## src/rtl/seg_scan_pkg.sv

```systemverilog
// Shared constants and types for the segment-bus readback monitor.
// Patterns are active-low {g,f,e,d,c,b,a}.
package seg_scan_pkg;

    localparam logic [6:0] PAT_0     = 7'h40;
    localparam logic [6:0] PAT_1     = 7'h79;
    localparam logic [6:0] PAT_2     = 7'h24;
    localparam logic [6:0] PAT_3     = 7'h30;
    localparam logic [6:0] PAT_4     = 7'h19;
    localparam logic [6:0] PAT_5     = 7'h12;
    localparam logic [6:0] PAT_6     = 7'h02;
    localparam logic [6:0] PAT_7     = 7'h78;
    localparam logic [6:0] PAT_8     = 7'h00;
    localparam logic [6:0] PAT_9     = 7'h10;
    localparam logic [6:0] PAT_DASH  = 7'h3F;
    localparam logic [6:0] PAT_BLANK = 7'h7F;

    localparam logic [3:0] CODE_DASH    = 4'hA;
    localparam logic [3:0] CODE_INVALID = 4'hE;
    localparam logic [3:0] CODE_BLANK   = 4'hF;

    localparam int CNT_W = 8;

    typedef enum logic [1:0] {
        IDLE,
        TRACK,
        HELD
    } scan_state_t;

endpackage

```

## src/rtl/seg_scan_decoder_if.sv

```systemverilog
// Bus bundle between the segment-scan monitor and its consumer.
// SEG_SCAN_ERR_CNT_EN adds the invalid-commit counter output.
interface seg_scan_decoder_if #(
    parameter int NUM_DIGITS = 6
);
    logic [6:0]              i_seg;
    logic                    i_dp;
    logic [NUM_DIGITS-1:0]   i_dig_sel;
    logic                    i_err_clr;
    logic [4*NUM_DIGITS-1:0] o_digits;
    logic [NUM_DIGITS-1:0]   o_dp;
    logic [NUM_DIGITS-1:0]   o_valid;
    logic                    o_frame_done;
    logic                    o_err;
`ifdef SEG_SCAN_ERR_CNT_EN
    logic [7:0]              o_err_cnt;

    modport master (
        output i_seg, i_dp, i_dig_sel, i_err_clr,
        input  o_digits, o_dp, o_valid, o_frame_done, o_err, o_err_cnt
    );
    modport slave (
        input  i_seg, i_dp, i_dig_sel, i_err_clr,
        output o_digits, o_dp, o_valid, o_frame_done, o_err, o_err_cnt
    );
`else
    modport master (
        output i_seg, i_dp, i_dig_sel, i_err_clr,
        input  o_digits, o_dp, o_valid, o_frame_done, o_err
    );
    modport slave (
        input  i_seg, i_dp, i_dig_sel, i_err_clr,
        output o_digits, o_dp, o_valid, o_frame_done, o_err
    );
`endif
endinterface

```

## src/rtl/seg_pattern_lut.sv

```systemverilog
// Combinational active-low 7-segment pattern to 4-bit code lookup.
module seg_pattern_lut
    import seg_scan_pkg::*;
(
    input  logic [6:0] pattern,
    output logic [3:0] code,
    output logic       invalid
);

    always_comb begin
        code    = CODE_INVALID;
        invalid = 1'b0;
        case (pattern)
            PAT_0:     code = 4'd0;
            PAT_1:     code = 4'd1;
            PAT_2:     code = 4'd2;
            PAT_3:     code = 4'd3;
            PAT_4:     code = 4'd4;
            PAT_5:     code = 4'd5;
            PAT_6:     code = 4'd6;
            PAT_7:     code = 4'd7;
            PAT_8:     code = 4'd8;
            PAT_9:     code = 4'd9;
            PAT_DASH:  code = CODE_DASH;
            PAT_BLANK: code = CODE_BLANK;
            default:   invalid = 1'b1;
        endcase
    end

endmodule

```

## src/rtl/seg_scan_decoder.sv

```systemverilog
// Readback monitor for the multiplexed display bus: commits a digit once its
// pattern is stable for STABLE_CNT samples. SEG_SCAN_ERR_CNT_EN adds o_err_cnt.
module seg_scan_decoder
    import seg_scan_pkg::*;
#(
    parameter int NUM_DIGITS = 6,
    parameter int STABLE_CNT = 4
) (
    input  logic               i_clk,
    input  logic               i_rst,
    seg_scan_decoder_if.slave  bus
);

    localparam logic [CNT_W-1:0] CNT_TGT = CNT_W'(STABLE_CNT);

    logic [6:0]            s_seg, p_seg;
    logic                  s_dp, p_dp;
    logic [NUM_DIGITS-1:0] s_sel, p_sel;

    always_ff @(posedge i_clk) begin
        if (i_rst) begin
            s_seg <= '0;
            s_dp  <= 1'b0;
            s_sel <= '0;
            p_seg <= '0;
            p_dp  <= 1'b0;
            p_sel <= '0;
        end else begin
            s_seg <= bus.i_seg;
            s_dp  <= bus.i_dp;
            s_sel <= bus.i_dig_sel;
            p_seg <= s_seg;
            p_dp  <= s_dp;
            p_sel <= s_sel;
        end
    end

    // Active digit as a one-hot-high mask; legal only with exactly one low select.
    logic [NUM_DIGITS-1:0] sel_hot;
    logic                  sel_legal;
    logic                  same;

    assign sel_hot   = ~s_sel;
    assign sel_legal = $onehot(sel_hot);
    assign same      = ({s_seg, s_dp, s_sel} == {p_seg, p_dp, p_sel});

    scan_state_t      state_q, state_d;
    logic [CNT_W-1:0] cnt_q, cnt_d;
    logic             commit;

    always_ff @(posedge i_clk) begin
        if (i_rst) begin
            state_q <= IDLE;
            cnt_q   <= '0;
        end else begin
            state_q <= state_d;
            cnt_q   <= cnt_d;
        end
    end

    always_comb begin
        state_d = state_q;
        cnt_d   = cnt_q;
        commit  = 1'b0;
        if (!sel_legal) begin
            state_d = IDLE;
            cnt_d   = '0;
        end else begin
            case (state_q)
                IDLE: begin
                    state_d = TRACK;
                    cnt_d   = CNT_W'(1);
                end
                TRACK: begin
                    if (!same) begin
                        cnt_d = CNT_W'(1);
                    end else if (cnt_q < CNT_TGT) begin
                        cnt_d = cnt_q + CNT_W'(1);
                        if (cnt_q + CNT_W'(1) == CNT_TGT) begin
                            commit  = 1'b1;
                            state_d = HELD;
                        end
                    end
                end
                HELD: begin
                    if (!same) begin
                        state_d = TRACK;
                        cnt_d   = CNT_W'(1);
                    end
                end
                default: begin
                    state_d = IDLE;
                    cnt_d   = '0;
                end
            endcase
        end
    end

    logic [3:0] code;
    logic       code_bad;

    seg_pattern_lut u_lut (
        .pattern (s_seg),
        .code    (code),
        .invalid (code_bad)
    );

    logic [NUM_DIGITS-1:0][3:0] digits_q;
    logic [NUM_DIGITS-1:0]      dp_q, valid_q, mask_q, mask_set;
    logic                       fd_q, err_q;

    assign mask_set = mask_q | sel_hot;

    always_ff @(posedge i_clk) begin
        if (i_rst) begin
            digits_q <= {NUM_DIGITS{CODE_BLANK}};
            dp_q     <= '0;
            valid_q  <= '0;
            mask_q   <= '0;
            fd_q     <= 1'b0;
            err_q    <= 1'b0;
        end else begin
            fd_q <= 1'b0;
            if (commit) begin
                for (int k = 0; k < NUM_DIGITS; k++) begin
                    if (sel_hot[k]) begin
                        digits_q[k] <= code;
                        dp_q[k]     <= ~s_dp;
                    end
                end
                valid_q <= valid_q | sel_hot;
                if (&mask_set) begin
                    fd_q   <= 1'b1;
                    mask_q <= '0;
                end else begin
                    mask_q <= mask_set;
                end
            end
            // A new invalid commit outranks a same-cycle clear.
            err_q <= (commit & code_bad) | (err_q & ~bus.i_err_clr);
        end
    end

    assign bus.o_digits     = digits_q;
    assign bus.o_dp         = dp_q;
    assign bus.o_valid      = valid_q;
    assign bus.o_frame_done = fd_q;
    assign bus.o_err        = err_q;

`ifdef SEG_SCAN_ERR_CNT_EN
    logic [7:0] err_cnt_q;

    always_ff @(posedge i_clk) begin
        if (i_rst) begin
            err_cnt_q <= '0;
        end else if (commit && code_bad) begin
            if (bus.i_err_clr)
                err_cnt_q <= 8'd1;
            else if (err_cnt_q != 8'hFF)
                err_cnt_q <= err_cnt_q + 8'd1;
        end else if (bus.i_err_clr) begin
            err_cnt_q <= '0;
        end
    end

    assign bus.o_err_cnt = err_cnt_q;
`else
    // Counter build option off: only the sticky flag reports invalid commits.
`endif

endmodule

```

## src/flat_wrapper.sv

```systemverilog
// flat-port wrapper written by rule: the top's interface ports become plain ports
module seg_scan_decoder_flat import seg_scan_pkg::*;
#(
    parameter int NUM_DIGITS = 6,
    parameter int STABLE_CNT = 4
)
  (i_clk, i_rst, bus_i_seg, bus_i_dp, bus_i_dig_sel, bus_i_err_clr, bus_o_digits, bus_o_dp, bus_o_valid, bus_o_frame_done, bus_o_err);
  seg_scan_decoder_if #(.NUM_DIGITS(NUM_DIGITS)) bus_i ();
  input  logic i_clk;
  input  logic i_rst;
  input wire logic [$bits(bus_i.i_seg)-1:0] bus_i_seg;
  input wire logic [$bits(bus_i.i_dp)-1:0] bus_i_dp;
  input wire logic [$bits(bus_i.i_dig_sel)-1:0] bus_i_dig_sel;
  input wire logic [$bits(bus_i.i_err_clr)-1:0] bus_i_err_clr;
  output wire logic [$bits(bus_i.o_digits)-1:0] bus_o_digits;
  output wire logic [$bits(bus_i.o_dp)-1:0] bus_o_dp;
  output wire logic [$bits(bus_i.o_valid)-1:0] bus_o_valid;
  output wire logic [$bits(bus_i.o_frame_done)-1:0] bus_o_frame_done;
  output wire logic [$bits(bus_i.o_err)-1:0] bus_o_err;
  assign bus_i.i_seg = bus_i_seg;
  assign bus_i.i_dp = bus_i_dp;
  assign bus_i.i_dig_sel = bus_i_dig_sel;
  assign bus_i.i_err_clr = bus_i_err_clr;
  assign bus_o_digits = bus_i.o_digits;
  assign bus_o_dp = bus_i.o_dp;
  assign bus_o_valid = bus_i.o_valid;
  assign bus_o_frame_done = bus_i.o_frame_done;
  assign bus_o_err = bus_i.o_err;
  seg_scan_decoder #(.NUM_DIGITS(NUM_DIGITS), .STABLE_CNT(STABLE_CNT)) u_core (.i_clk(i_clk), .i_rst(i_rst), .bus(bus_i));
endmodule
```

## config.mk

```make
export PLATFORM = ihp-sg13g2
export DESIGN_NAME = seg_scan_decoder_flat
export DESIGN_NICKNAME = d
export VERILOG_FILES = /design/src/rtl/seg_scan_pkg.sv /design/src/rtl/seg_scan_decoder_if.sv /design/src/rtl/seg_pattern_lut.sv /design/src/rtl/seg_scan_decoder.sv /design/src/flat_wrapper.sv
export SDC_FILE = /design/constraint.sdc
export NUM_CORES = 1
export LEC_CHECK = 0
export BUFFER_PORTS_ARGS = -buffer_cell sg13g2_buf_4
export CORE_MARGIN = 22
export CORE_UTILIZATION = 30
export CTS_BUF_LIST = sg13g2_buf_8 sg13g2_buf_16
export DETAILED_ROUTE_END_ITERATION = 12
export PLACE_DENSITY = 0.46
export SYNTH_ARGS = -nofsm -noshare
export SYNTH_HDL_FRONTEND = slang
export SYNTH_SLANG_ARGS = --single-unit
```

## constraint.sdc

```tcl
create_clock -name i_clk -period 1.6 [get_ports i_clk]
set_input_delay 0 -clock i_clk [delete_from_list [all_inputs] [get_ports i_clk]]
set_output_delay 0 -clock i_clk [all_outputs]
set_load 0.05 [all_outputs]
```

## ihp-sg13g2_excerpts/config.mk

```make
# Some lines of ihp-sg13g2/config.mk
# The design's config.mk overrides what is set with ?=.
export DONT_USE_CELLS += \
sg13g2_lgcp_1 \
sg13g2_sighold \
sg13g2_slgcp_1 \
sg13g2_dfrbp_2
export IO_PLACER_V ?= Metal2
export IO_PLACER_H ?= Metal3
export CORE_MARGIN ?= 17.5
export PLACE_DENSITY ?= 0.65
export MIN_ROUTING_LAYER    ?= Metal2
export MAX_ROUTING_LAYER    ?= Metal5
```

## ihp-sg13g2_excerpts/tech.lef

```lef
# Some lines of ihp-sg13g2/lef/sg13g2_tech.lef
LAYER Metal1
  TYPE ROUTING ;
  DIRECTION HORIZONTAL ;
  PITCH 0.42 ;
  WIDTH 0.16 ;
END Metal1
LAYER Metal2
  TYPE ROUTING ;
  DIRECTION VERTICAL ;
  PITCH 0.48 ;
  WIDTH 0.20 ;
END Metal2
LAYER Metal3
  TYPE ROUTING ;
  DIRECTION HORIZONTAL ;
  PITCH 0.42 ;
  WIDTH 0.20 ;
END Metal3
LAYER Metal4
  TYPE ROUTING ;
  DIRECTION VERTICAL ;
  PITCH 0.48 ;
  WIDTH 0.20 ;
END Metal4
LAYER Metal5
  TYPE ROUTING ;
  DIRECTION HORIZONTAL ;
  PITCH 0.42 ;
  WIDTH 0.20 ;
END Metal5
# Some lines of ihp-sg13g2/lef/sg13g2_stdcell.lef
SITE CoreSite
  CLASS CORE ;
  SIZE 0.48 BY 3.78 ;
END CoreSite
```

## ihp-sg13g2_excerpts/setRC.tcl

```tcl
# Some lines of ihp-sg13g2/setRC.tcl
# kohm/um and pF/um, for estimates until the routed wires are extracted.
set_layer_rc -layer Metal2 -resistance 2.53519E-03 -capacitance 1.69121E-04
set_layer_rc -layer Metal3 -resistance 1.54329E-03 -capacitance 1.82832E-04
set_layer_rc -layer Metal4 -resistance 6.31424E-04 -capacitance 1.66454E-04
set_layer_rc -layer Metal5 -resistance 6.84051E-04 -capacitance 8.57431E-05
set_wire_rc -signal -resistance 2.07259E-03 -capacitance 1.73072E-04
set_wire_rc -clock -resistance 2.48603E-03 -capacitance 1.44812E-04
```

## ihp-sg13g2_excerpts/cells.lib

```liberty
/* An excerpt, not the whole library; the values are those that the flow read. Cells: for some kinds
   of gate, the type with the most instances after synthesis of the first run. It also covers part
   of the worst setup path after layout of the first run. Delay tables are given for some arcs of
   that path, cut to the rows and columns near its slews and loads. Of an arc's conditions, only
   those that set its delay on the path are kept. Further tables are examples, with their first few
   index points only. Everything else is left out. */
/* ihp-sg13g2/lib/sg13g2_stdcell_typ_1p20V_25C.lib */
library (sg13g2_stdcell_typ_1p20V_25C) {
  delay_model : table_lookup;
  capacitive_load_unit (1,pf);
  leakage_power_unit : "1pW";
  time_unit : "1ns";
  voltage_unit : "1V";
  input_threshold_pct_fall : 50;
  input_threshold_pct_rise : 50;
  nom_temperature : 25;
  nom_voltage : 1.2;
  output_threshold_pct_fall : 50;
  output_threshold_pct_rise : 50;
  slew_lower_threshold_pct_fall : 20;
  slew_lower_threshold_pct_rise : 20;
  slew_upper_threshold_pct_fall : 80;
  slew_upper_threshold_pct_rise : 80;
  operating_conditions (sg13g2_stdcell_typ_1p20V_25C) {
    process : 1;
    temperature : 25;
    voltage : 1.2;
  }
  power_lut_template (POWER_7x7ds1) {
    variable_1 : input_transition_time;
    variable_2 : total_output_net_capacitance;
  }
  lu_table_template (TIMING_DELAY_7x7ds1) {
    variable_1 : input_net_transition;
    variable_2 : total_output_net_capacitance;
  }
  power_lut_template (passive_POWER_7x1ds1) {
    variable_1 : input_transition_time;
  }
  cell (sg13g2_dfrbpq_1) {
    area : 48.9888;
    cell_leakage_power : 510.516;
    pin (Q) {
      direction : "output";
      function : "IQ";
      timing () {
        related_pin : "CLK";
        timing_sense : non_unate;
        timing_type : rising_edge;
        cell_fall (TIMING_DELAY_7x7ds1) {
          index_1 ("0.0186, 0.0966");
          index_2 ("0.001, 0.0234");
          values ( \
            "0.154285, 0.209118", \
            "0.191894, 0.246853" \
          );
        }
      }
    }
    pin (CLK) {
      direction : "input";
      capacitance : 0.00276968;
      rise_capacitance : 0.00296935;
      fall_capacitance : 0.00253673;
      internal_power () {
        rise_power (passive_POWER_7x1ds1) {
          index_1 ("0.0186, 0.0966, 0.174");
          values ( \
            "0.0110468, 0.0106605, 0.0106869" \
          );
        }
      }
    }
    pin (D) {
      direction : "input";
      capacitance : 0.00141962;
      rise_capacitance : 0.00140953;
      fall_capacitance : 0.00142972;
    }
    pin (RESET_B) {
      direction : "input";
      capacitance : 0.00508666;
      rise_capacitance : 0.00509659;
      fall_capacitance : 0.00507838;
    }
    ff (IQ,IQN) {
      clear : "RESET_B'";
      clocked_on : "CLK";
      next_state : "D";
    }
  }
  cell (sg13g2_inv_1) {
    area : 5.4432;
    cell_leakage_power : 63.0032;
    pin (Y) {
      direction : "output";
      function : "!(A)";
    }
    pin (A) {
      direction : "input";
      capacitance : 0.00286745;
      rise_capacitance : 0.0029192;
      fall_capacitance : 0.00281571;
    }
  }
  cell (sg13g2_mux2_1) {
    area : 18.144;
    cell_leakage_power : 246.339;
    pin (X) {
      direction : "output";
      function : "(!S*A0)+(S*A1)";
      timing () {
        related_pin : "S";
        timing_sense : negative_unate;
        timing_type : combinational;
        when : "(A0 * !A1)";
        cell_rise (TIMING_DELAY_7x7ds1) {
          index_1 ("0.0186, 0.0966");
          index_2 ("0.001, 0.0234");
          values ( \
            "0.115562, 0.184804", \
            "0.148863, 0.218209" \
          );
        }
      }
      internal_power () {
        related_pin : "S";
        rise_power (POWER_7x7ds1) {
          index_1 ("0.0186, 0.0966, 0.174");
          index_2 ("0.001, 0.0234");
          values ( \
            "0.00907677, 0.00945737", \
            "0.00898543, 0.00934673", \
            "0.00895423, 0.00924473" \
          );
        }
      }
    }
    pin (A0) {
      direction : "input";
      capacitance : 0.00278055;
      rise_capacitance : 0.00282301;
      fall_capacitance : 0.00273808;
    }
    pin (A1) {
      direction : "input";
      capacitance : 0.00288461;
      rise_capacitance : 0.0029269;
      fall_capacitance : 0.00284232;
    }
    pin (S) {
      direction : "input";
      capacitance : 0.00505031;
      rise_capacitance : 0.00509659;
      fall_capacitance : 0.00500403;
    }
  }
  cell (sg13g2_nand4_1) {
    area : 10.8864;
    pin (Y) {
      direction : "output";
      function : "!(A*B*C*D)";
      timing () {
        related_pin : "D";
        timing_sense : negative_unate;
        timing_type : combinational;
        cell_fall (TIMING_DELAY_7x7ds1) {
          index_1 ("0.0186, 0.0966, 0.174");
          index_2 ("0.001, 0.0234");
          values ( \
            "0.0829563, 0.26089", \
            "0.108794, 0.289985", \
            "0.1265, 0.313436" \
          );
        }
      }
    }
    pin (A) {
      direction : "input";
      capacitance : 0.00287103;
      rise_capacitance : 0.00290247;
      fall_capacitance : 0.00283958;
    }
    pin (B) {
      direction : "input";
      capacitance : 0.00301034;
      rise_capacitance : 0.00310698;
      fall_capacitance : 0.00291369;
    }
    pin (C) {
      direction : "input";
      capacitance : 0.00302907;
      rise_capacitance : 0.00313842;
      fall_capacitance : 0.00291972;
    }
    pin (D) {
      direction : "input";
      capacitance : 0.00299934;
      rise_capacitance : 0.00312127;
      fall_capacitance : 0.00287742;
    }
  }
  cell (sg13g2_nor2b_1) {
    area : 9.072;
    cell_leakage_power : 130.258;
    pin (Y) {
      direction : "output";
      function : "!(A+!B_N)";
    }
    pin (A) {
      direction : "input";
      capacitance : 0.00292348;
      rise_capacitance : 0.00299738;
      fall_capacitance : 0.00284958;
    }
    pin (B_N) {
      direction : "input";
      capacitance : 0.00226593;
      rise_capacitance : 0.00229613;
      fall_capacitance : 0.00223574;
    }
  }
  cell (sg13g2_nor4_2) {
    area : 21.7728;
    pin (Y) {
      direction : "output";
      function : "!(A+B+C+D)";
      timing () {
        related_pin : "B";
        timing_sense : negative_unate;
        timing_type : combinational;
        cell_rise (TIMING_DELAY_7x7ds1) {
          index_1 ("0.0186, 0.0966");
          index_2 ("0.001, 0.0468");
          values ( \
            "0.106402, 0.381209", \
            "0.131772, 0.407908" \
          );
        }
      }
    }
    pin (A) {
      direction : "input";
      capacitance : 0.00575888;
      rise_capacitance : 0.00569235;
      fall_capacitance : 0.0058254;
    }
    pin (B) {
      direction : "input";
      capacitance : 0.00571716;
      rise_capacitance : 0.00569981;
      fall_capacitance : 0.0057345;
    }
    pin (C) {
      direction : "input";
      capacitance : 0.00567206;
      rise_capacitance : 0.00570015;
      fall_capacitance : 0.00564397;
    }
    pin (D) {
      direction : "input";
      capacitance : 0.00553397;
      rise_capacitance : 0.00571868;
      fall_capacitance : 0.00534926;
    }
  }
  cell (sg13g2_or2_1) {
    area : 9.072;
    cell_leakage_power : 114.895;
    pin (X) {
      direction : "output";
      function : "(A+B)";
    }
    pin (A) {
      direction : "input";
      capacitance : 0.00246875;
      rise_capacitance : 0.0024593;
      fall_capacitance : 0.00247819;
    }
    pin (B) {
      direction : "input";
      capacitance : 0.00229712;
      rise_capacitance : 0.00234896;
      fall_capacitance : 0.00224527;
    }
  }
  cell (sg13g2_or4_1) {
    area : 14.5152;
    pin (X) {
      direction : "output";
      function : "(A+B+C+D)";
      timing () {
        related_pin : "B";
        timing_sense : positive_unate;
        timing_type : combinational;
        cell_fall (TIMING_DELAY_7x7ds1) {
          index_1 ("0.0186, 0.0966");
          index_2 ("0.001, 0.0234");
          values ( \
            "0.181325, 0.268258", \
            "0.207851, 0.294941" \
          );
        }
      }
    }
    pin (A) {
      direction : "input";
      capacitance : 0.00258785;
      rise_capacitance : 0.00260102;
      fall_capacitance : 0.00257468;
    }
    pin (B) {
      direction : "input";
      capacitance : 0.00249715;
      rise_capacitance : 0.00253225;
      fall_capacitance : 0.00246206;
    }
    pin (C) {
      direction : "input";
      capacitance : 0.00246439;
      rise_capacitance : 0.00251537;
      fall_capacitance : 0.00241342;
    }
    pin (D) {
      direction : "input";
      capacitance : 0.00238229;
      rise_capacitance : 0.00248657;
      fall_capacitance : 0.00227801;
    }
  }
  cell (sg13g2_xor2_1) {
    area : 14.5152;
    pin (X) {
      direction : "output";
      function : "(A^B)";
      timing () {
        related_pin : "A";
        timing_sense : positive_unate;
        timing_type : combinational;
        when : "!B";
        cell_fall (TIMING_DELAY_7x7ds1) {
          index_1 ("0.0186, 0.0966, 0.174");
          index_2 ("0.001, 0.0234");
          values ( \
            "0.0876569, 0.14919", \
            "0.116582, 0.179129", \
            "0.136023, 0.200303" \
          );
        }
      }
    }
    pin (A) {
      direction : "input";
      capacitance : 0.00574527;
      rise_capacitance : 0.00581365;
      fall_capacitance : 0.00567688;
    }
    pin (B) {
      direction : "input";
      capacitance : 0.00513561;
      rise_capacitance : 0.00521677;
      fall_capacitance : 0.00505445;
    }
  }
}
```

The excerpt's cells in the synthesized netlist of the first run.
Cells by type: dfrbpq_1 (number 82, total area 4017.1 um^2); nor2b_1 (number 32, total area 290.3 um^2); mux2_1 (number 31, total area 562.5 um^2); inv_1 (number 30, total area 163.3 um^2); or2_1 (number 28, total area 254.0 um^2); xor2_1 (number 15, total area 217.7 um^2); nand4_1 (number 7, total area 76.2 um^2); or4_1 (number 5, total area 72.6 um^2); nor4_2 (number 4, total area 87.1 um^2); types not in the excerpt (22) (number 136, total area 1299.0 um^2); all cells (number 370, total area 7039.8 um^2).

Slew, load and delay along the final worst setup path of the first run. Loads are pin plus wire capacitance. Wire resistance can move a delay away from a plain table lookup.

Path type: reg2reg. Launch clock arrival: 0.2961 ns.

Arcs: dfrbpq_1 (pins CLK -> Q, transitions rise -> fall, input wire delay 0.0000 ns, input transition 0.0289 ns, fanout 3, output load 0.0156 pF, arc delay 0.1949 ns); xor2_1 (pins A -> X, transitions fall -> fall, input wire delay 0.0003 ns, input transition 0.0560 ns, fanout 1, output load 0.0075 pF, arc delay 0.1196 ns); nor4_2 (pins B -> Y, transitions fall -> rise, input wire delay 0.0001 ns, input transition 0.0659 ns, fanout 2, output load 0.0110 pF, arc delay 0.1822 ns); nand4_1 (pins D -> Y, transitions rise -> fall, input wire delay 0.0001 ns, input transition 0.1531 ns, fanout 2, output load 0.0089 pF, arc delay 0.1867 ns); buf_2 (pins A -> X, transitions fall -> fall, input wire delay 0.0001 ns, input transition 0.1455 ns, fanout 3, output load 0.0151 pF, arc delay 0.1320 ns); or2_1 (pins B -> X, transitions fall -> fall, input wire delay 0.0002 ns, input transition 0.0389 ns, fanout 3, output load 0.0110 pF, arc delay 0.1234 ns); or4_1 (pins B -> X, transitions fall -> fall, input wire delay 0.0001 ns, input transition 0.0504 ns, fanout 1, output load 0.0094 pF, arc delay 0.2246 ns); buf_8 (pins A -> X, transitions fall -> fall, input wire delay 0.0001 ns, input transition 0.0621 ns, fanout 7, output load 0.0466 pF, arc delay 0.0996 ns); mux2_1 (pins S -> X, transitions fall -> rise, input wire delay 0.0012 ns, input transition 0.0330 ns, fanout 1, output load 0.0037 pF, arc delay 0.1301 ns).

Arrival: 1.6915 ns. Required time: 1.7814 ns. Path slack: 0.0899 ns.

==> impl_results.md, run 1 <==
* Seq/Total Area, Yosys at 57.1%
* Critical Path Source Type: register
* Die Ht at 197 um
* Failing checks: max-fanout violations
* Req. time, crit path at 1780 ps
* Drt first pass iters at 4
* Peak supply drop at 5110 uV
* Congestion Overflow GR at 0
* Worst-Margin Slew at 208 ps
* Hold Violations, Final at 0
* Largest net degree at the start of global routing at 17
* Most frequent cells after synthesis: dfrbpq_1 (82), nor2b_1 (32), mux2_1 (31), inv_1 (30), or2_1 (28)
* Leakage at 895 nW
* Vias in the first global route at 3183
* Synth Instances at 370
* Slew Limit Headroom at 91.7%
* Filler cell count at 1429
* CP cell instances: xor2_1 -> nor4_2 -> nand4_1 -> buf_2 -> or2_1 -> or4_1 -> buf_8 -> mux2_1
* DR DRC count at 0
* Primary FF master, synth: dfrbpq_1
* Clk root buf: buf_8
* Skew final at 4.25 ps
* Vias at 2955
* CP peak stage delay at 220 ps
* Post-Syn Area at 7040 um2
* Final core utilization at 42.0%
* N_diodes at 0
* Port bufs at 54
* Max-fanout violation count at 1
* Synth area leaders: dfrbpq_1 (57%), mux2_1 (8.0%), nor2b_1 (4.1%)
* Area of the multi-input gates at 2640 um2
* GRT Total Usage at 5.01%
* Fin Hold WS at 230 ps
* Die Wd at 197 um
* Clock Path Buffers at 2
* DP HPWL at 10300 um
* Placed cells at 524
* Clock Sinks at 82
* Most common cell in the netlist: dfrbpq_1
* Status: complete, but fails checks
* Worst-Skew Late Latency at 300 ps
* Routed Antenna Nets at 0
* Period minus WS final at 1510 ps
* CTS tree: done
* GP Congestion at 0.511
* Critical path fanouts, max at 7
* CTS Buf Count at 17
* WL final at 13600 um
* Hold Path Depth at 3
* Pins Over Slew Limit at 0
* Synthesized area per cell at 19.0 um2
* Synth Register Bits at 82
* Drt wl/cell at 23.4 um
* Pwr Total at 5.17 mW
* CP endpoint kind: register
* Buffer and inverter count on the worst path at 2
* Register area at 4020 um2
* DRC marker count from the first detailed-route iteration at 81
* Critical path depth at 8
* Setup violators final at 0
* Initial Util at 30.5%
* Setup CP Type: reg2reg
* Post-synth top area share at 57.1%
* Clk slew on worst S/H paths at 30 ps
* Site Rows at 40
* H-tree depth at 4
* Core footprint at 23100 um2
* P&R area growth vs syn at 37.6%
* Non-filler cells, final at 579
* Initial antenna violation count at 0
* Fraction of layout cells with a size suffix above 1 at 15.9%
* Max stage delay cell, worst path: or4_1
* Final net count at 584
* Fmax at 662 MHz
* N_taps at 0
* Global-route wire length before repair at 21300 um
* Data arrival time of the critical path at 1690 ps
* R2r worst-path depth at 8
* Hold WC Path Type: in2reg
* PwrDens at 533 nW/um2
* Final period utilization at 94.4%
* Vias per std cell at 5.10
* Die area at 38900 um2
* Dominant cell type by area after synthesis: dfrbpq_1
* Yosys warnings at 1
* IO Count at 55
* Yosys cell types at 31
* Maxcap violations at 0
* Delay-heaviest family, CP: simple AND/OR/NAND/NOR gates
[through the flow]
step	worst slack, ps	area, um2	setup TNS (ps)
2_1_floorplan	170	7630	0
3_3_place_gp	32.8	8490	0
3_5_place_dp	26.2	8490	0
4_1_cts	12.1	9580	0
5_1_grt	-30.1	9690	-217
6_report	89.9	9690	0
[sequential cells by signal, summed over array words and instances, names as in the netlist]
register                 flops
u_core.bus.o_digits         24
u_core.bus.o_dp              6
u_core.bus.o_err             1
u_core.bus.o_frame_done      1
u_core.bus.o_valid           6
u_core.cnt_q                 8
u_core.mask_q                6
u_core.p_dp                  1
u_core.p_seg                 7
u_core.p_sel                 6
u_core.s_dp                  1
u_core.s_seg                 7
u_core.s_sel                 6
u_core.state_q               2
[cell type report]
type	instances	share of cell area (%)
flip-flops and latches	82	41.5
tie cells	82	6.14
clock buffers	17	7.74
clock inverters	14	0.787
inverters	30	1.69
repair buffers	118	14.9
multi-input cells	236	27.2
[what timing repair did]
item / in CTS / in global routing
endpoints found under the setup margin: 0 / 36
hold endpoints to repair: 16 / 0
setup buffers: 0 / 8
gates resized for setup: 0 / 10
hold buffers: 16 / 0
[cells in the final DEF (no fill, tap or decap), drive strengths merged, types with 16 or more instances in the layout]
cell | Yosys | routed
buf | 21 | 119
tiehi | 1 | 82
dfrbpq | 82 | 82
inv | 30 | 44
nor2b | 32 | 32
mux2 | 31 | 31
or2 | 28 | 28
a21oi | 24 | 24
nor2 | 19 | 19
dlygate4sd3 | 0 | 16
[worst min-delay path, stage by stage]
cell and delay, ps:
dlygate4sd3_1 360, buf_4 70, nor2b_1 60
[where the power goes]
group | switching (mW) | internal, mW
sequential | 0.0121 | 2.72
combinational | 0.114 | 0.100
clock | 0.696 | 1.52
[path summary, 6_finish.rpt]
check	from	slack, ps	end
max	u_core.s_seg[5]	90	u_core.bus.o_digits[17]
min	bus_i_seg[5]	230	u_core.s_seg[5]
max reg2reg	u_core.s_seg[5]	90	u_core.bus.o_digits[17]
min reg2reg	u_core.bus.o_valid[1]	290	u_core.bus.o_valid[1]
[cell families (layout without fill, tap and decap cells)]
group	count (synthesis)	in the layout	share of synthesized area, %
buffers and inverters	51	179	5.62
XOR/XNOR	16	16	3.30
multiplexers	31	31	7.99
AND/OR/NAND/NOR	144	144	19.6
other	1	82	0.103
AO/OA/AOI/OAI	45	45	6.34
flip-flops	82	82	57.1
[layer usage]
layer   part of all wire [%]  GRT usage (%)  up-vias  wire length (um)
Metal1                     -              -     1635                 -
Metal2                    51           11.9     1276              6990
Metal3                    47           8.54       40              6410
Metal4                   1.1              0        4               155
Metal5                  0.18              0        -                24
Note: power is estimated with default switching activity, not from simulation.
==> inputs of run 2 (changes only) <==
Settings changed: CORE_UTILIZATION 30 to 35, PLACE_DENSITY 0.46 to 0.52.
==> run 2 against run 1 <==
Compared with the run above:
- largest power group unchanged
- sequential power about the same
- clock power hardly changed
- sequential share of layout area rose by 0.32 points
- the run still ends with max-fanout violations unresolved
==> impl_results.md, run 2 (same netlist as run 1, synthesis figures left out) <==
* CTS Buf Count at 17 (unchanged)
* Reg-to-reg slack, setup at 80 ps (about the same)
* Clk root buf: buf_8
* Critical Path Source Type: register
* Area of the multi-input gates at 2640 um2 (unchanged)
* Sw Share at 15.8% (-0.099 points)
* Skew final at 4.00 ps (-0.242 ps)
* Critical path fanouts, max at 7 (unchanged)
* Final core utilization at 48.6% (+6.6 points)
* Commonest non-fill, non-tap cell in the layout: tiehi
* Global-route wire length before repair at 20100 um (-5.6%)
* Site Rows at 37 (-7.5%)
* Worst-Skew Late Latency at 300 ps (about the same)
* Maxcap violations at 0 (unchanged)
* Peak supply drop at 5160 uV (+0.95%)
* Pwr Total at 5.16 mW (-0.18%)
* DR DRC count at 0 (unchanged)
* Clk slew on worst S/H paths at 30 ps (about the same)
* Fin Hold WS at 230 ps (-0.178 ps)
* Final net count at 578 (-1.0%)
* N_diodes at 0 (unchanged)
* GRT Total Usage at 5.31% (+0.29 points)
* Filler cell count at 1161 (-19%)
* DRC marker count from the first detailed-route iteration at 105 (+30%)
* Largest net degree at the start of global routing at 17 (unchanged)
* Slew Limit Headroom at 91.3% (-0.38 points)
* WL final at 13000 um (-4.2%)
* P&R area growth vs syn at 36.6%
* H-tree depth at 4 (unchanged)
* Clock Path Buffers at 2 (unchanged)
* Initial Util at 35.5% (+5.0 points)
* Hold WC Path Type: in2reg
* R2r endpoint: u_core.bus.o_digits[18]
* Congestion Overflow GR at 0 (unchanged)
* Worst-Margin Slew at 217 ps (+9.54 ps)
* CP cell instances: xor2_1 -> nor4_2 -> nand4_1 -> buf_2 -> or2_1 -> or4_2 -> mux2_1
* Die Ht at 186 um (-5.8%)
* Pins Over Slew Limit at 0 (unchanged)
* Final period utilization at 95.2% (+0.80 points)
* Core footprint at 19800 um2 (-14%)
* Logic pwr share at 4.0% (-0.2 points)
* Max-fanout violation count at 1 (unchanged)
* PwrDens at 536 nW/um2 (+0.54%)
* Drt wl/cell at 22.7 um (-3.2%)
* Most frequent cells in the layout: tiehi (82), dfrbpq_1 (80), buf_4 (55), inv_1 (44), nor2b_1 (32)
* N_taps at 0 (unchanged)
* Routed Antenna Nets at 0 (unchanged)
* DP HPWL at 9990 um (-3.2%)
* GP Congestion at 0.499 (-2.4%)
* Hold Violations, Final at 0 (unchanged)
* Leakage at 694 nW (-22%)
* Reg2Reg Launch Point: u_core.s_seg[5]
* Vias at 2952 (-0.10%)
* Die area at 34500 um2 (-11%)
* Hold Path Origin: i_rst
* Initial antenna violation count at 0 (unchanged)
* CTS tree: done
* Sequential fraction of design power at 53.0% (about the same)
* Port bufs at 54 (unchanged)
* Clock Sinks at 82 (unchanged)
* Final WS setup at 77.2 ps (-12.7 ps)
* R2r worst-path depth at 7 (-1)
* Data arrival time of the critical path at 1700 ps (about the same)
* Die Wd at 186 um (-5.8%)
* Max FFs per register at 24 (unchanged)
* CP peak stage delay at 350 ps (+130 ps)
* Hold Path Depth at 3 (unchanged)
* Fmax at 657 MHz (-0.84%)
* Delay-heaviest family, CP: simple AND/OR/NAND/NOR gates
* Vias in the first global route at 3097 (-2.7%)
* Status: complete, but fails checks
* DP Worst Slack at 15.6 ps (-10.6 ps)
* Period minus WS final at 1520 ps (+12.7 ps)
* Clock power share at 42.9% (about the same)
* Setup violators final at 0 (unchanged)
* Placed cells at 522 (-0.38%)
* Non-filler cells, final at 573 (-1.0%)
* Int Power at 4.34 mW (about the same)
* IO Count at 55 (unchanged)
* Register area at 4020 um2 (about the same)
* Hold Path End: u_core.bus.o_valid[5]
* Setup CP Type: reg2reg
* Fraction of layout cells with a size suffix above 1 at 16.2% (+0.34 points)
* Drt first pass iters at 4 (unchanged)
* Failing checks: max-fanout violations
* P_sw at 0.815 mW (-0.80%)
* Max stage delay cell, worst path: or4_2
* CP endpoint kind: register
* Req. time, crit path at 1780 ps (about the same)
* Buffer and inverter count on the worst path at 1 (-1)
* Vias per std cell at 5.15 (+0.94%)
-- run 2: area by class of cell --
class | instances | area share, %
clock buffer | 17 | 7.79
clock inverter | 14 | 0.792
inverter | 30 | 1.70
multi-input combinational | 236 | 27.4
sequential | 82 | 41.8
tie | 82 | 6.19
timing repair buffer | 112 | 14.3
-- run 2: per-stage QoR --
stage / instance area, um2 / TNS (ps)
2_1_floorplan: 7630 / 0
3_3_place_gp: 8470 / 0
3_5_place_dp: 8470 / 0
4_1_cts: 9560 / 0
5_1_grt: 9620 / -11.1
6_report: 9620 / 0
-- run 2: worst max-delay path by stage --
| stage | from | to | cells past startpoint |
|---|---|---|---|
| 4_1_cts | u_core.s_sel[1] | u_core.bus.o_digits[3] | 6 |
| 5_1_grt | u_core.s_seg[5] | u_core.bus.o_digits[18] | 7 |
| 2_1_floorplan | u_core.s_sel[4] | u_core.bus.o_dp[0] | 8 |
| 3_3_place_gp | u_core.s_sel[1] | u_core.bus.o_digits[2] | 6 |
| 6_report | u_core.s_seg[5] | u_core.bus.o_digits[18] | 7 |
| 3_5_place_dp | u_core.s_sel[1] | u_core.bus.o_digits[2] | 6 |
-- run 2: timing repair --
| action | 4_1_cts | 5_1_grt |
|---|---|---|
| endpoints found under the hold margin | 18 | 0 |
| gates resized for setup | 0 | 9 |
| endpoints found under the setup margin | 0 | 34 |
| hold buffers | 16 | 0 |
| setup buffers | 0 | 4 |
-- run 2: worst register-to-register path, stage delays in order, from the launching register on --
cell,delay [ps]
dfrbpq_2,210
xor2_1,120
nor4_2,200
nand4_1,120
buf_2,120
or2_1,130
or4_2,350
mux2_1,160
-- run 2: power groups by stage --
stage / Clock (mW) / Sequential, mW / Combinational (mW)
final: 2.21 / 2.73 / 0.209
after global routing: 2.33 / 2.73 / 0.234
after CTS: 2.26 / 2.73 / 0.208
after detailed placement: 0 / 2.76 / 0.182
after global placement: 0 / 2.75 / 0.181
after floorplan: 0 / 2.75 / 0.126
-- run 2: routing by layer --
metal	up-vias	global-route usage (%)	routed length, um
Metal5	-	0	0
Metal4	0	0	257
Metal3	56	9.00	6090
Metal2	1281	12.6	6650
Metal1	1615	-	-
==> inputs of run 3 (changes only) <==
Clock period 1.6 ns to 1.52 ns, I/O delays scaled along.
==> run 3 against run 2 <==
Compared with the run above:
- total power grew 5.3%
- register-to-register slack is essentially flat
- fmax grew 5.3%
- the flow still finishes with violations (max-fanout violations)
- largest power group unchanged
- flip-flop and latch count is the same
- count of clock-buffer cells in the layout is the same
==> impl_results.md, run 3 (same netlist as run 1, synthesis figures left out) <==
* Status: complete, but fails checks
* CP peak stage delay at 190 ps (-160 ps)
* Drt wl/cell at 21.7 um (-4.5%)
* IO Count at 55 (unchanged)
* RSZ-0062 raised after global routing: true
* Initial antenna violation count at 0 (unchanged)
* Skew final at 5.79 ps (+1.78 ps)
* Vias per std cell at 5.05 (-1.9%)
* Worst-Margin Slew at 190 ps (-27.1 ps)
* Hold Path Origin: bus_i_seg[4]
* Hold Violations, Final at 0 (unchanged)
* Commonest non-fill, non-tap cell in the layout: tiehi
* Die Wd at 186 um (unchanged)
* CP cell instances: xor2_1 -> nor4_2 -> nand4_1 -> buf_2 -> or2_1 -> or4_1 -> buf_8 -> mux2_1
* Fmax at 691 MHz (+5.3%)
* PwrDens at 556 nW/um2 (+3.7%)
* Reg-to-reg slack, setup at 70 ps (about the same)
* Routed Antenna Nets at 0 (unchanged)
* Final net count at 590 (+2.1%)
* N_taps at 0 (unchanged)
* Clk root buf: buf_8
* Drt first pass iters at 4 (unchanged)
* Clock Path Buffers at 2 (unchanged)
* Vias at 2956 (+0.14%)
* Setup CP Type: reg2reg
* Worst-Skew Late Latency at 300 ps (about the same)
* Congestion Overflow GR at 0 (unchanged)
* Failing checks: max-fanout violations
* DP HPWL at 9860 um (-1.3%)
* Fraction of layout cells with a size suffix above 1 at 16.6% (+0.35 points)
* Final Cell Area at 9770 um2 (+1.6%)
* DR DRC count at 0 (unchanged)
* R2r worst-path depth at 8 (+1)
* Peak supply drop at 9320 uV (+81%)
* Most frequent cells in the layout: tiehi (82), dfrbpq_1 (81), buf_4 (60), inv_1 (44), buf_1 (36)
* Initial Util at 35.5% (unchanged)
* Die Ht at 186 um (unchanged)
* Reg2Reg Launch Point: u_core.s_seg[0]
* Critical Path Source: u_core.s_seg[0]
* Critical Path Source Type: register
* CTS tree: done
* Data arrival time of the critical path at 1630 ps (-70 ps)
* Leakage at 687 nW (-1.0%)
* Largest net degree at the start of global routing at 17 (unchanged)
* Post-Place Cell Area at 8580 um2 (+1.3%)
* Vias in the first global route at 3217 (+3.9%)
* Core footprint at 19800 um2 (unchanged)
* Period minus WS final at 1450 ps (-76.4 ps)
* Global-route wire length before repair at 20100 um (about the same)
* Clk slew on worst S/H paths at 30 ps (about the same)
* GRT Total Usage at 5.26% (-0.046 points)
* H-tree depth at 4 (unchanged)
* P&R area growth vs syn at 38.7%
* CTS Buf Count at 17 (unchanged)
* Sw Share at 15.7% (-0.11 points)
* Setup_tns at 0 ps (unchanged)
* Site Rows at 37 (unchanged)
* Int Power at 4.58 mW (+5.4%)
* Critical path fanouts, max at 7 (unchanged)
* Setup violators final at 0 (unchanged)
* Clock power share at 42.8% (about the same)
* Port bufs at 54 (unchanged)
* Non-filler cells, final at 585 (+2.1%)
* Max stage delay cell, worst path: or4_1
* Max FFs per register at 24 (unchanged)
* DRC marker count from the first detailed-route iteration at 120 (+14%)
* WL final at 12700 um (-2.5%)
* Logic pwr share at 4.3% (+0.3 points)
* P_sw at 0.852 mW (+4.5%)
* Final period utilization at 95.2% (about the same)
* GP Congestion at 0.496 (-0.48%)
* Sequential fraction of design power at 53.0% (about the same)
* Fin Hold WS at 230 ps (-0.134 ps)
* Clock Sinks at 82 (unchanged)
* Hold WC Path Type: in2reg
* Hold Path End: u_core.s_seg[4]
* Placed cells at 533 (+2.1%)
* Max-fanout violation count at 1 (unchanged)
* Pins Over Slew Limit at 0 (unchanged)
* Req. time, crit path at 1700 ps (-80 ps)
* Hold Path Depth at 3 (unchanged)
* Slew Limit Headroom at 92.4% (+1.1 points)
* N_diodes at 0 (unchanged)
* R2r endpoint: u_core.bus.o_digits[9]
* Die area at 34500 um2 (unchanged)
* Maxcap violations at 0 (unchanged)
* CP endpoint kind: register
==> run 3: how the worst max path moves through the flow <==
| stage | to | slack, ps |
|---|---|---|
| 2_1_floorplan | u_core.bus.o_dp[0] | 90 |
| 3_3_place_gp | u_core.bus.o_err | 10 |
| 3_5_place_dp | u_core.bus.o_err | 20 |
| 4_1_cts | u_core.bus.o_err | 20 |
| 5_1_grt | u_core.bus.o_err | -3 |
| 6_report | u_core.bus.o_digits[9] | 70 |
==> run 3: power groups by stage <==
stage	clock network [mW]	logic, mW	registers [mW]
floorplan	0	0.133	2.90
global placement	0	0.198	2.90
detailed placement	0	0.198	2.90
CTS	2.37	0.225	2.87
global route	2.46	0.257	2.87
finish	2.32	0.233	2.87
==> run 3: what timing repair did <==
item | CTS | global route
hold buffers | 16 | 0
hold endpoints to repair | 18 | 0
gates resized for setup | 0 | 13
endpoints found under the setup margin | 0 | 37
setup buffers | 0 | 6
==> run 3: routing by layer <==
metal	global-route usage (%)	routed length [um]
Metal4	0	108
Metal2	12.3	6520
Metal5	0	0
Metal3	9.07	6050
==> run 3: stage by stage <==
step / setup slack [ps] / util, % / total power [mW]
final: 73.6 / 49.3 / 5.43
after global routing: -2.91 / 49.3 / 5.59
after CTS: 24.4 / 48.8 / 5.47
after detailed placement: 21.6 / 43.3 / 3.10
after global placement: 13.8 / 43.3 / 3.10
after floorplan: 89.7 / - / 3.03
==> run 3: critical path, delay by kind of cell, from the launching register on <==
family	cells	cell delay [ps]
mux	1	130
simple gates	4	650
xor+xnor	1	140
buf+inv	2	230
flops	1	180
==> run 3: area by class of cell <==
cell class              instances  area [um2]
flip-flops and latches         82        4020
clock inverters                14        76.2
multi-input cells             236        2630
repair buffers                124        1530
inverters                      30         163
fillers                      1169       10000
tie cells                      82         595
clock buffers                  17         749
